## src/rtl/pipe_ctrl_pkg.sv

```systemverilog
// Shared definitions for the ID/EX flush controller and its NPU watchdog:
// FSM state encoding, counter widths and the counter type.
package pipe_ctrl_pkg;

  // Flush and NPU-ack counters. The parameter ranges (1..15) keep them from wrapping.
  localparam int CNT_W = 4;

  // NPU watchdog cycle counter width.
  localparam int WD_W = 8;

  typedef logic [CNT_W-1:0] cnt_t;

  typedef enum logic [1:0] {
    IDLE    = 2'd0,
    FLUSH   = 2'd1,
    NPU_RUN = 2'd2
  } state_t;

endpackage

```

## src/rtl/npu_watchdog.sv

```systemverilog
// NPU sequence watchdog. It counts cycles spent in NPU_RUN and restarts the
// count on every ack. It asserts expire for one cycle when TMO_CYC cycles
// pass without an ack. Only the NPU_TIMEOUT_EN build instantiates it.
module npu_watchdog
  import pipe_ctrl_pkg::*;
#(
  parameter int TMO_CYC = 255
) (
  input  logic clk,
  input  logic reset_n,
  input  logic run,
  input  logic ack,
  output logic expire
);

  // The count is 0 in the first NPU_RUN cycle, so expiry falls on cycle TMO_CYC.
  localparam logic [WD_W-1:0] LIMIT = WD_W'(TMO_CYC - 1);

  logic [WD_W-1:0] wd_cnt;

  // Cycle counter: held at zero outside NPU_RUN and restarted by each ack.
  always_ff @(posedge clk or negedge reset_n) begin
    if (!reset_n) begin
      wd_cnt <= '0;
    end else if (!run || ack) begin
      wd_cnt <= '0;
    end else begin
      wd_cnt <= wd_cnt + 1'b1;
    end
  end

  // An ack in the limit cycle counts as progress, so it suppresses expiry.
  assign expire = run & ~ack & (wd_cnt == LIMIT);

endmodule

```

## src/rtl/id_ex_flush_ctrl.sv

```systemverilog
// ID/EX flush controller. It zeroes the ID/EX control bundle on a branch
// mispredict and for FLUSH_CYC-1 more cycles. It also sequences multi-cycle
// NPU operations, stalling IF/ID until MATR_N acks arrive.
// Optional feature: define NPU_TIMEOUT_EN to add the npu_watchdog abort path
// and the npu_tmo pulse. Without it, npu_tmo is tied low.
module id_ex_flush_ctrl
  import pipe_ctrl_pkg::*;
#(
  parameter int CTRL_W    = 6,
  parameter int FLUSH_CYC = 1,
  parameter int MATR_N    = 2,
  parameter int TMO_CYC   = 255
) (
  input  logic              clk,
  input  logic              reset_n,
  input  logic              flush,
  input  logic              hit,
  input  logic [CTRL_W-1:0] id_ex_ctrl,
  input  logic              en_npu,
  input  logic              ack,
  output logic [CTRL_W-1:0] id_ex_f_ctrl,
  output logic              bubble,
  output logic              stall_if_id,
  output logic              npu_busy,
  output logic              npu_tmo
);

  localparam cnt_t FLUSH_LOAD = cnt_t'(FLUSH_CYC - 1);
  localparam cnt_t ACK_LAST   = cnt_t'(MATR_N - 1);

  state_t state;
  cnt_t   flush_cnt;
  cnt_t   ack_cnt;
  logic   mispredict;
  logic   zero_ctrl;
  logic   npu_run;
  logic   wd_expire;

  assign mispredict = flush & ~hit;
  assign npu_run    = (state == NPU_RUN);

  // The zeroing path is purely combinational, so the mispredict cycle and the
  // en_npu request cycle are squashed without waiting for a state change.
  // The path stays live during reset, because reset forces state to IDLE.
  assign zero_ctrl    = mispredict | ((state == IDLE) & en_npu) | (state != IDLE);
  assign id_ex_f_ctrl = zero_ctrl ? '0 : id_ex_ctrl;
  assign bubble       = zero_ctrl;

  // These outputs decode only the state register, so they carry no input-to-output path.
  assign stall_if_id = npu_run;
  assign npu_busy    = npu_run;

`ifdef NPU_TIMEOUT_EN
  // Watchdog aborts an NPU sequence whose acks stop arriving.
  npu_watchdog #(
    .TMO_CYC(TMO_CYC)
  ) u_npu_watchdog (
    .clk    (clk),
    .reset_n(reset_n),
    .run    (npu_run),
    .ack    (ack),
    .expire (wd_expire)
  );
  assign npu_tmo = wd_expire;
`else
  logic unused_tmo_cfg;
  assign unused_tmo_cfg = ^TMO_CYC;
  assign wd_expire      = 1'b0;
  assign npu_tmo        = 1'b0;
`endif

  // Control FSM: IDLE -> FLUSH for multi-cycle bubbles, IDLE -> NPU_RUN for sequences.
  // NOTE: state and counters are flops, so they use non-blocking (<=) assignments.
  // Each flop also gets an explicit reset value, so no cycle starts from X.
  always_ff @(posedge clk or negedge reset_n) begin
    if (!reset_n) begin
      state     <= IDLE;
      flush_cnt <= '0;
      ack_cnt   <= '0;
    end else begin
      unique case (state)
        IDLE: begin
          // A mispredict squashes a same-cycle en_npu; that start came from the wrong path.
          if (mispredict) begin
            if (FLUSH_CYC > 1) begin
              flush_cnt <= FLUSH_LOAD;
              state     <= FLUSH;
            end
          end else if (en_npu) begin
            ack_cnt <= '0;
            state   <= NPU_RUN;
          end
        end
        FLUSH: begin
          flush_cnt <= flush_cnt - 1'b1;
          if (flush_cnt == cnt_t'(1)) begin
            state <= IDLE;
          end
        end
        NPU_RUN: begin
          if (ack) begin
            ack_cnt <= ack_cnt + 1'b1;
            if (ack_cnt == ACK_LAST) begin
              state <= IDLE;
            end
          end else if (wd_expire) begin
            state <= IDLE;
          end
        end
        default: state <= IDLE;
      endcase
    end
  end

endmodule

```

## config.mk

```make
export PLATFORM = asap7
export DESIGN_NAME = id_ex_flush_ctrl
export DESIGN_NICKNAME = d
export VERILOG_FILES = /design/src/rtl/pipe_ctrl_pkg.sv /design/src/rtl/npu_watchdog.sv /design/src/rtl/id_ex_flush_ctrl.sv
export SDC_FILE = /design/constraint.sdc
export NUM_CORES = 1
export LEC_CHECK = 0
export BUFFER_PORTS_ARGS = -buffer_cell BUFx2_ASAP7_75t_R
export CAP_MARGIN = 20
export CORE_AREA = 1 1 5.1 5.3
export CORNER = BC
export DETAILED_ROUTE_END_ITERATION = 16
export DIE_AREA = 0 0 6.1 6.3
export HOLD_SLACK_MARGIN = 10.0
export PLACE_DENSITY_LB_ADDON = 0.15
export SLEW_MARGIN = 20
export SYNTH_ARGS = -nofsm -noshare
export SYNTH_HDL_FRONTEND = slang
export SYNTH_SLANG_ARGS = --single-unit
```

## constraint.sdc

```tcl
# times in ps, capacitances in fF
create_clock -name clk -period 120 [get_ports clk]
set_input_delay 6 -clock clk [delete_from_list [all_inputs] [get_ports clk]]
set_output_delay 6 -clock clk [all_outputs]
set_load 3 [all_outputs]
```

[After elaboration in Yosys (flattened, before gate mapping)]
Cells that the tools add are included.
Operators by class
  mux-type cells: 11
  reductions and logical operators: 5
  bitwise logic cells: 5
  add/subtract/negate cells: 2
  equal/unequal tests: 9
Operators with widths (number)
  4-bit 2-to-1 mux: 3
  2-bit 2-to-1 mux: 5
  4-bit by 1-bit equality test with 1-bit output (second input constant): 2
  2-bit != test (second input constant): 4
  4-bit case mux with 2 select lines: 1
  6-bit 2-to-1 mux: 1
  2-bit case mux with 3 select lines: 1
  5-bit AND reduction: 1
  4-bit by 1-bit adder with 4-bit output (second input constant): 1
  4-bit AND reduction: 1
  2-bit nonzero test: 2
  4-bit by 1-bit subtractor with 4-bit output (second input constant): 1
  1-bit AND: 2
  2-bit by 1-bit equality test with 1-bit output (second input constant): 1
  2-bit equality test (second input constant): 1
  2-bit zero test: 1
  2-bit by 1-bit != test with 1-bit output (second input constant): 1
  1-bit bitwise OR: 2
  1-bit inverter: 1
Storage, ports and cells
  logic and storage cells: 35
  register bits: 10

[Logic depth before layout (Yosys ltp)]
Gate-level depths: netlist of run 1.
  depth in word-level cells: 5
  depth in mapped cells: 4
  mapped depth without buffers: 4

[Worst setup path after synthesis of run 1]
Ideal clock, no wire load.
  path kind: reg-to-reg
  start: register state[1]
  end: register ack_cnt[1]
  arrival time: 116.0 ps
  path buffers: 1
  library setup time: 15.8 ps
  setup slack: -11.8 ps
  stages on the path, launching flop included: 5
  required time: 104.2 ps
  cells stage by stage: DFFASRHQNx1 -> BUFx6f -> OA211x2 -> AO21x2 -> OAI22x1
On the way
  word-level cells in the longest chain between the ends: 3
  elaborated cells on any way between the ends: 8
  classes of those cells: 4 x eq/ne; 1 x mux; 3 x reduce/logical
Ends and longest elaborated chain
  start, declared: line id_ex_flush_ctrl.sv:31  | state_t state;
  start signal, assigned: line id_ex_flush_ctrl.sv:77  | state <= IDLE;
  start signal, assigned: line id_ex_flush_ctrl.sv:87  | state <= FLUSH;
  start signal, assigned: line id_ex_flush_ctrl.sv:91  | state <= NPU_RUN;
  2-bit equality test / 2-bit zero test (equally long branches): line id_ex_flush_ctrl.sv:81  | unique case (state)
  2-bit != test (no line) / 2-bit nonzero test (equally long branches)
  4-bit AND reduction (no line)
  end signal, assigned: line id_ex_flush_ctrl.sv:102  | ack_cnt <= ack_cnt + 1'b1;
  end, declared: line id_ex_flush_ctrl.sv:33  | cnt_t ack_cnt;
Parallel ways exist; a longest one is shown, timed or not.
A chain may end at the register's enable or synchronous reset.

[Worst setup path in the final report of run 1]
  start: register state[1]
  end: output id_ex_f_ctrl[5]
On the way
  word-level cells in the longest chain between the ends: 5
  elaborated cells on any way between the ends: 6
  classes of those cells: 1 x mux; 3 x bitwise; 2 x reduce/logical
Ends and longest elaborated chain
  2-bit zero test: line id_ex_flush_ctrl.sv:45  | assign zero_ctrl = mispredict | ((state == IDLE) & en_npu) | (state != IDLE);
  1-bit AND: line id_ex_flush_ctrl.sv:45
  1-bit bitwise OR: line id_ex_flush_ctrl.sv:45
  1-bit bitwise OR (*): line id_ex_flush_ctrl.sv:45
  6-bit 2-to-1 mux (*): line id_ex_flush_ctrl.sv:46  | assign id_ex_f_ctrl = zero_ctrl ? '0 : id_ex_ctrl;
  end, declared: line id_ex_flush_ctrl.sv:21  | output logic [CTRL_W-1:0] id_ex_f_ctrl,
Every way passes the cells marked *; elsewhere a longest branch is shown, timed or not.

==> results of run 1 <==
[path summary, 6_finish.rpt]
path / cells past startpoint / to / slack, ps / startpoint
setup reg to reg: 6 / ack_cnt[1] / -15 / state[1]
hold reg to reg: 2 / ack_cnt[2] / 52 / ack_cnt[2]
min in group asynchronous: 5 / state[1] / 20 / reset_n
max in group asynchronous: 5 / ack_cnt[1] / 88 / reset_n
setup / recovery: 3 / id_ex_f_ctrl[5] / -25 / state[1]
hold / removal: 4 / ack_cnt[1] / 17 / ack
[worst reg2reg max path, stage by stage (launching register included)]
cell	delay (ps)
DFFASRHQNx1	43
BUFx3	18
BUFx6f	13
INVx4	5
BUFx6f	11
AO21x2	18
OAI22x1	11
[state kept, by name, indices dropped and copies added (netlist names)]
register  flops
state         1
ack_cnt       4
[stage by stage]
step | hold WS, ps | total power, uW | area (um^2) | cells | util (%)
floorplan | -10.90 | 299.6 | 5.205 | 47 | -
detailed placement | 6.698 | 372.9 | 7.771 | 100 | 47.38
finish | 17.09 | 530.7 | 9.564 | 112 | 58.31
CTS | 16.06 | 523.9 | 9.506 | 112 | 57.96
global placement | 7.142 | 373.1 | 7.771 | 100 | 47.38
global route | 16.46 | 548.9 | 9.564 | 112 | 58.31
[cell families after synthesis]
logic type      after synthesis  share of synthesized area (%)
flops                         5                          37.68
buf+inv                      12                          13.62
other cells                   2                          1.739
simple gates                 16                          28.99
compound gates                8                          17.97
[cell usage after synthesis, drive strengths merged]
master,instances
NAND2,1
AOI21,1
BUF,3
OR3,2
OR5,1
TIELO,1
TIEHI,1
OR4,1
INV,9
OAI22,1
AND4,1
AND2,6
OA21,1
OAI21,1
OA211,2
NOR2,2
AND3,2
AO21,2
DFFASRHQN,5
[final cells by class]
type	instances	area [um^2]	share of cell area (%)
clock buffer	4	0.2916	3.049
inverter	9	0.4374	4.573
tie	6	0.2624	2.744
multi-input combinational	24	2.362	24.70
tap	30	0.8748	9.146
sequential	5	1.895	19.82
timing repair buffer	34	3.441	35.98
[layer usage]
layer  share of wire [%]  vias up
M3                    50       33
M1                     -      208
M2                    32      268
M4                    14        9
M5                   2.3        0
M6                     0        0
M7                     0        -
[power by group through the flow]
stage / logic [uW] / clock network [uW] / registers (uW)
2_1_floorplan: 164 / 0 / 136
3_3_place_gp: 238 / 0 / 135
3_5_place_dp: 238 / 0 / 135
4_1_cts: 324 / 69.0 / 131
5_1_grt: 344 / 71.8 / 133
6_report: 332 / 68.1 / 131
[timing repair]
action | in CTS | in global routing
endpoints found under the hold margin | 8 | 0
setup endpoints to repair | 14 | 14
setup buffers | 3 | 0
pin swaps | 12 | 3
hold buffers | 5 | 0
resized for setup | 26 | 2
==> results.toml, run 1 <==
[pwr]
seqPwrFrac_pct = 24.6
switchingPower_uw = 186.2
p_int_uw = 344.5
p_clk_share_pct = 12.8
switching_share_pct = 35.09
comb_power_share_pct = 62.5
vdd_drop_max_mv = 9.491
p_leak_uw = 0.006080
power_density_nw_per_um2 = 55490

[timing]
rsz0062_at_grt = "yes"
finalCriticalPeriod_ps = 145.0
finalSetupViolCount = 14
max_freq_mhz = 6898
period_share_pct = 120.8
layout_setup_ws_ps = -24.97
slew_violations = 0
hold_viol = 0
fin_worst_skew_ps = 0.9751
relSlewSlack_pct = 89.99
tns_ps = -252.2
tightest_slew_ps = 32.05

[yosys]
netlist.area_leader.share_pct = 37.68
netlist_area_um2 = 5.030
seq_area_frac_synth_pct = 37.68
synth.area.top_cells = "DFFASRHQNx1, AND2x2, INVx1"
synth_top_area_cell = "DFFASRHQNx1"
syn_area_per_cell_um2 = 0.1170
synth_cell_types = 21
ys_warn_count = 1
synth_cells = 43
synth-seq-cells = 5

[drt]
dr_wl_m4_um = 18
antenna_left = 0
drt_wl_total_um = 128
drt_iter0_markers = 0
wl_per_cell_um = 1.143
vias = 518
wl_m3_um = 64
drtPass1Iterations = 1
drc = 0
wl_m2_um = 41
vias_per_cell = 4.625

[clock_tree]
clock_sinks = 5
cts_tree = "built"
clock_path_buffers = 2
h-tree-depth = 1
clk_pin_slew_ps = 9
root_buffer = "BUFx2"
numCtsBuffers = 3
worstSkewPairLatency_ps = 26

[floorplanning]
die_w_um = 6.100
rows = 15
ioPinCount = 22
start_util_pct = 30.67
fp.dieH_um = 6.300
core_um2 = 16.40
die_area_um2 = 38.43

[global_routing]
grt_pass1_vias = 507
overflow = 0
groute.usage.overall_pct = 4.276
grt_pass1_wl_um = 207
grt_max_degree = 8
grt_use_m2_pct = 7.629
top_usage_layer = "M3"
groute.layer.m4.usage_pct = 2.408
use_m3_pct = 8.950

[finish]
insertedDiodeCount = 0
nFillCells = 96
mostFrequentLayoutCell = "BUFx2"
mostFrequentLayoutCells = "BUFx2, BUFx6f, INVx1"
nNetsFinal = 95
syn2layout_area_growth_pct = 90.15
drive_above_1_share_pct = 59.76

[setup_path]
crit_path_cell_trace = "OA211x2, AND2x2, BUFx6f"
crit_arrival_ps = 139
critical_path_required_ps = 114
cp_max_fo = 7
crit_slowest_cell = "DFFASRHQNx1"
worstSetupPathType = "flip-flop to output port"
start_kind = "flip-flop"
path_delay_family = "flip-flops"
slowest_delay_ps = 43
crit_path_end_kind = "output port"
path_buf_inv = 1

[run]
timing.max_cap.violations = 0

[run_status]
violations = "setup timing"
status = "finished, violations left"

[placed_design]
dp_slack_ps = -10.25
gp_congestion = 0.4761
portBuffers = 20
dp_hpwl_um = 99.40

[min_path]
hold_path_class = "input port to flip-flop"
(Power assumes the default switching activity.)
==> run 2: changes to the inputs <==
--- a/config.mk
+++ b/config.mk
@@ -7,10 +7,11 @@
 export LEC_CHECK = 0
 export BUFFER_PORTS_ARGS = -buffer_cell BUFx2_ASAP7_75t_R
 export CAP_MARGIN = 20
-export CORE_AREA = 1 1 5.1 5.3
+export CELL_PAD_IN_SITES_DETAIL_PLACEMENT = 1
+export CELL_PAD_IN_SITES_GLOBAL_PLACEMENT = 1
+export CORE_UTILIZATION = 28
 export CORNER = BC
 export DETAILED_ROUTE_END_ITERATION = 16
-export DIE_AREA = 0 0 6.1 6.3
 export HOLD_SLACK_MARGIN = 10.0
 export PLACE_DENSITY_LB_ADDON = 0.15
 export SLEW_MARGIN = 20
==> results.toml, run 2 (same netlist as run 1, synthesis figures left out) <==
[run_status]
status = "finished, violations left"
violations = "setup timing"

[clock_tree]
clock_sinks = 5
h-tree-depth = 1
clk_pin_slew_ps = 9
clock_path_buffers = 2
cts_tree = "built"
worstSkewPairLatency_ps = 26
numCtsBuffers = 3
root_buffer = "BUFx2"

[pwr]
switching_share_pct = 35.55
comb_power_share_pct = 62.2
vdd_drop_max_mv = 10.04
p_leak_uw = 0.006036
p_total_uw = 529.1
p_int_uw = 341.0
p_clk_share_pct = 12.9
seqPwrFrac_pct = 24.9
switchingPower_uw = 188.1
power_density_nw_per_um2 = 55490

[finish]
insertedDiodeCount = 0
largest_register_ffs = 4
largest_register = "ack_cnt"
fin_area_um2 = 9.535
drive_above_1_share_pct = 59.76
mostFrequentLayoutCell = "BUFx2"
mostFrequentLayoutCells = "BUFx2, BUFx6f, INVx1"
nNetsFinal = 95
reg.largest.list = "ack_cnt (4), state (1)"
syn2layout_area_growth_pct = 89.57

[setup_path]
rr_endpoint = "ack_cnt[1]"
path_delay_family = "flip-flops"
cp_max_fo = 7
crit_arrival_ps = 139
r2r_slack_ps = -15
crit_path_cell_trace = "OA211x2, AND2x2, BUFx6f"
start_kind = "flip-flop"
reg2reg_from = "state[1]"
worstSetupPathType = "flip-flop to output port"
slowest_delay_ps = 43
critical_path_required_ps = 114
crit_slowest_cell = "DFFASRHQNx1"
path_buf_inv = 1
cp-startpoint = "state[1]"
cp.depth = 3
ff2ff_path_depth = 6
crit_path_end_kind = "output port"
endpoint = "id_ex_f_ctrl[0]"

[timing]
hold_viol = 0
slew_violations = 0
fin_worst_skew_ps = 1.046
period_share_pct = 120.8
layout_setup_ws_ps = -24.97
finalSetupViolCount = 14
tightest_slew_ps = 32.70
tns_ps = -251.5
max_freq_mhz = 6898
hold_slack_ps = 16.44
rsz0062_at_grt = "yes"
relSlewSlack_pct = 89.78
finalCriticalPeriod_ps = 145.0

[drt]
vias = 496
antenna_left = 0
drt_iter0_markers = 2
drt_wl_total_um = 138
wl_per_cell_um = 1.232
drtPass1Iterations = 2
drc = 0
vias_per_cell = 4.429

[placed_design]
portBuffers = 20
placed_cell_area_um2 = 7.771
gp_congestion = 0.4793
dp_hpwl_um = 110

[global_routing]
grt_max_degree = 8
grt_pass1_wl_um = 233
groute.usage.overall_pct = 5.014
overflow = 0
grt_pass1_vias = 528

[floorplanning]
core_um2 = 17.06
die_area_um2 = 38.91
fp.dieH_um = 6.238
ioPinCount = 22
start_util_pct = 29.49
die_w_um = 6.238
rows = 15

[run]
timing.max_cap.violations = 0

[min_path]
hold_path_class = "input port to flip-flop"
## run 2: worst min-delay path, cell delays in order
cell,delay (ps)
BUFx2,10
BUFx2,13
AO21x2,17
OAI21x1,7
## run 2: metrics by stage
stage / setup WS [ps] / std cells / util, %
6_report: -24.97 / 112 / 55.90
5_1_grt: -29.46 / 112 / 55.90
4_1_cts: -25.96 / 112 / 55.90
3_5_place_dp: -10.52 / 100 / 45.56
3_3_place_gp: -7.831 / 100 / 45.56
2_1_floorplan: -11.77 / 47 / -
## run 2: repair_timing
item	CTS	global route
endpoints found under the setup margin	14	14
gates cloned	0	0
gates resized for setup	27	0
hold buffers	5	0
setup buffers	3	0
pin swaps	13	4
hold endpoints to repair	7	0
## run 2: cell type report
class	instances	area, um^2
fill	143	7.523
timing repair buffer	34	3.412
multi-input combinational	24	2.362
sequential	5	1.895
tap	30	0.8748
inverter	9	0.4374
clock buffer	4	0.2916
tie	6	0.2624
## run 2: layer usage
layer	track usage (%)	wire, um
M7	0	0
M6	0	0
M5	2.019	6
M4	2.665	24
M3	9.558	60
M2	10.41	46
## run 2: worst min path at each step
stage,start,end,cells past startpoint
finish,ack,ack_cnt[0],4
global route,ack,ack_cnt[0],4
CTS,ack,ack_cnt[1],4
detailed placement,reset_n,ack_cnt[3],1
global placement,reset_n,ack_cnt[3],1
floorplan,reset_n,ack_cnt[0],0
## run 2: power groups by stage
stage	sequential, uW	clock [uW]	combinational, uW
detailed placement	135	0	240
CTS	131	69.4	328
finish	132	68.3	329
global route	133	72.7	342
floorplan	136	0	164
global placement	135	0	239
==> run 3: changes to the inputs <==
--- a/config.mk
+++ b/config.mk
@@ -5,7 +5,7 @@
 export SDC_FILE = /design/constraint.sdc
 export NUM_CORES = 1
 export LEC_CHECK = 0
-export BUFFER_PORTS_ARGS = -buffer_cell BUFx2_ASAP7_75t_R
+export BUFFER_PORTS_ARGS = -buffer_cell BUFx4_ASAP7_75t_R
 export CAP_MARGIN = 20
 export CELL_PAD_IN_SITES_DETAIL_PLACEMENT = 1
 export CELL_PAD_IN_SITES_GLOBAL_PLACEMENT = 1
==> results.toml, run 3 (same netlist as run 1, synthesis figures left out) <==
[run_status]
status = "finished, violations left"
violations = "setup timing"

[finish]
drive_above_1_share_pct = 59.26
largest_register = "ack_cnt"
nNetsFinal = 94
largest_register_ffs = 4
syn2layout_area_growth_pct = 95.66
mostFrequentLayoutCells = "BUFx6f, BUFx4, INVx1, BUFx2, AND2x2"
reg.largest.list = "ack_cnt (4), state (1)"
nFillCells = 143
mostFrequentLayoutCell = "BUFx6f"
insertedDiodeCount = 0

[setup_path]
crit_slowest_cell = "DFFASRHQNx1"
path_delay_family = "flip-flops"
critical_path_required_ps = 114
start_kind = "flip-flop"
crit_arrival_ps = 140
rr_endpoint = "ack_cnt[2]"
crit_path_cell_trace = "OA211x2, AND2x2, BUFx6f"
reg2reg_from = "state[1]"
ff2ff_path_depth = 5
crit_path_end_kind = "output port"
worstSetupPathType = "flip-flop to output port"
slowest_delay_ps = 43
r2r_slack_ps = -21
path_buf_inv = 1
cp_max_fo = 7

[placed_design]
gp_congestion = 0.5013
dp_slack_ps = -10.17
portBuffers = 20
dp_hpwl_um = 113.8

[timing]
period_share_pct = 121.7
relSlewSlack_pct = 90.00
layout_setup_ws_ps = -25.99
tightest_slew_ps = 32.00
slew_violations = 0
finalSetupViolCount = 14
fin_worst_skew_ps = 1.476
max_freq_mhz = 6850
hold_viol = 0
rsz0062_at_grt = "yes"
finalCriticalPeriod_ps = 146.0

[pwr]
power_density_nw_per_um2 = 54640
p_total_uw = 537.8
vdd_drop_max_mv = 9.000
p_leak_uw = 0.006384

[clock_tree]
h-tree-depth = 1
clock_path_buffers = 2
numCtsBuffers = 3
clock_sinks = 5
root_buffer = "BUFx2"
clk_pin_slew_ps = 9
worstSkewPairLatency_ps = 26
cts_tree = "built"

[floorplanning]
die_w_um = 6.238
ioPinCount = 22
core_um2 = 17.06
fp.dieH_um = 6.238
die_area_um2 = 38.91
start_util_pct = 29.49
rows = 15

[min_path]
hold_path_class = "input port to asynchronous set/reset pin"

[drt]
drtPass1Iterations = 3
wl_m2_um = 52
vias = 498
vias_per_cell = 4.486
dr_wl_m4_um = 19
drt_iter0_markers = 3
wl_m3_um = 68
drc = 0
wl_per_cell_um = 1.306
drt_wl_total_um = 145
antenna_left = 0

[global_routing]
grt_max_degree = 8
groute.usage.overall_pct = 5.297
grt_pass1_wl_um = 234
grt_pass1_vias = 520
overflow = 0

[run]
timing.max_cap.violations = 0
==> run 3: stage by stage <==
stage / cells / instance area, um^2 / utilization (%) / hold WS (ps) / setup TNS [ps]
global placement: 101 / 8.442 / 49.49 / 6.227 / -46.95
CTS: 111 / 9.812 / 57.52 / 12.71 / -246.6
finish: 111 / 9.842 / 57.69 / 12.34 / -248.5
detailed placement: 101 / 8.442 / 49.49 / 6.442 / -56.46
global route: 111 / 9.842 / 57.69 / 12.67 / -302.2
floorplan: 47 / 5.205 / - / -10.90 / -37.61
==> run 3: power by group <==
group | total (uW) | internal, uW | switching, uW
Combinational | 338 | 203 | 135
Clock | 69.8 | 43.6 | 26.2
Sequential | 130 | 104 | 26.8
==> run 3: worst register-to-register path, stage delays in order, from the launching register on <==
cell and delay [ps]:
DFFASRHQNx1 43, BUFx3 18, BUFx6f 14, OR4x1 24, NAND2x1 8, AND3x1 19
==> run 3: final cells by class <==
type                            instances  area (um^2)  area share [%]
Tie cell                                6       0.2624           2.667
Multi-Input combinational cell         24        2.362           24.00
Timing Repair Buffer                   33        3.718           37.78
Clock buffer                            4       0.2916           2.963
Sequential cell                         5        1.895           19.26
Tap cell                               30       0.8748           8.889
Inverter                                9       0.4374           4.444
==> run 3: how the worst max path moves through the flow <==
stage | to | startpoint | cells past startpoint
final | id_ex_f_ctrl[2] | state[1] | 3
after global routing | id_ex_f_ctrl[2] | state[1] | 3
after CTS | id_ex_f_ctrl[1] | state[1] | 3
after detailed placement | ack_cnt[2] | state[1] | 4
after global placement | ack_cnt[2] | state[1] | 4
after floorplan | ack_cnt[1] | state[1] | 4
==> run 3: routing by layer <==
layer | vias to the layer above | global-route usage, % | share of wire, %
M1 | 206 | - | -
M2 | 256 | 9.559 | 36
M3 | 28 | 10.97 | 47
M4 | 8 | 2.549 | 13
M5 | 0 | 2.850 | 4.1
M6 | 0 | 0 | 0
M7 | - | 0 | 0
==> run 3: timing repair <==
action | CTS | global route
endpoints found under the setup margin | 13 | 14
pin swaps | 10 | 3
setup buffers | 2 | 0
hold buffers | 4 | 0
gates resized for setup | 26 | 1
hold endpoints to repair | 7 | 0
gates cloned | 0 | 0
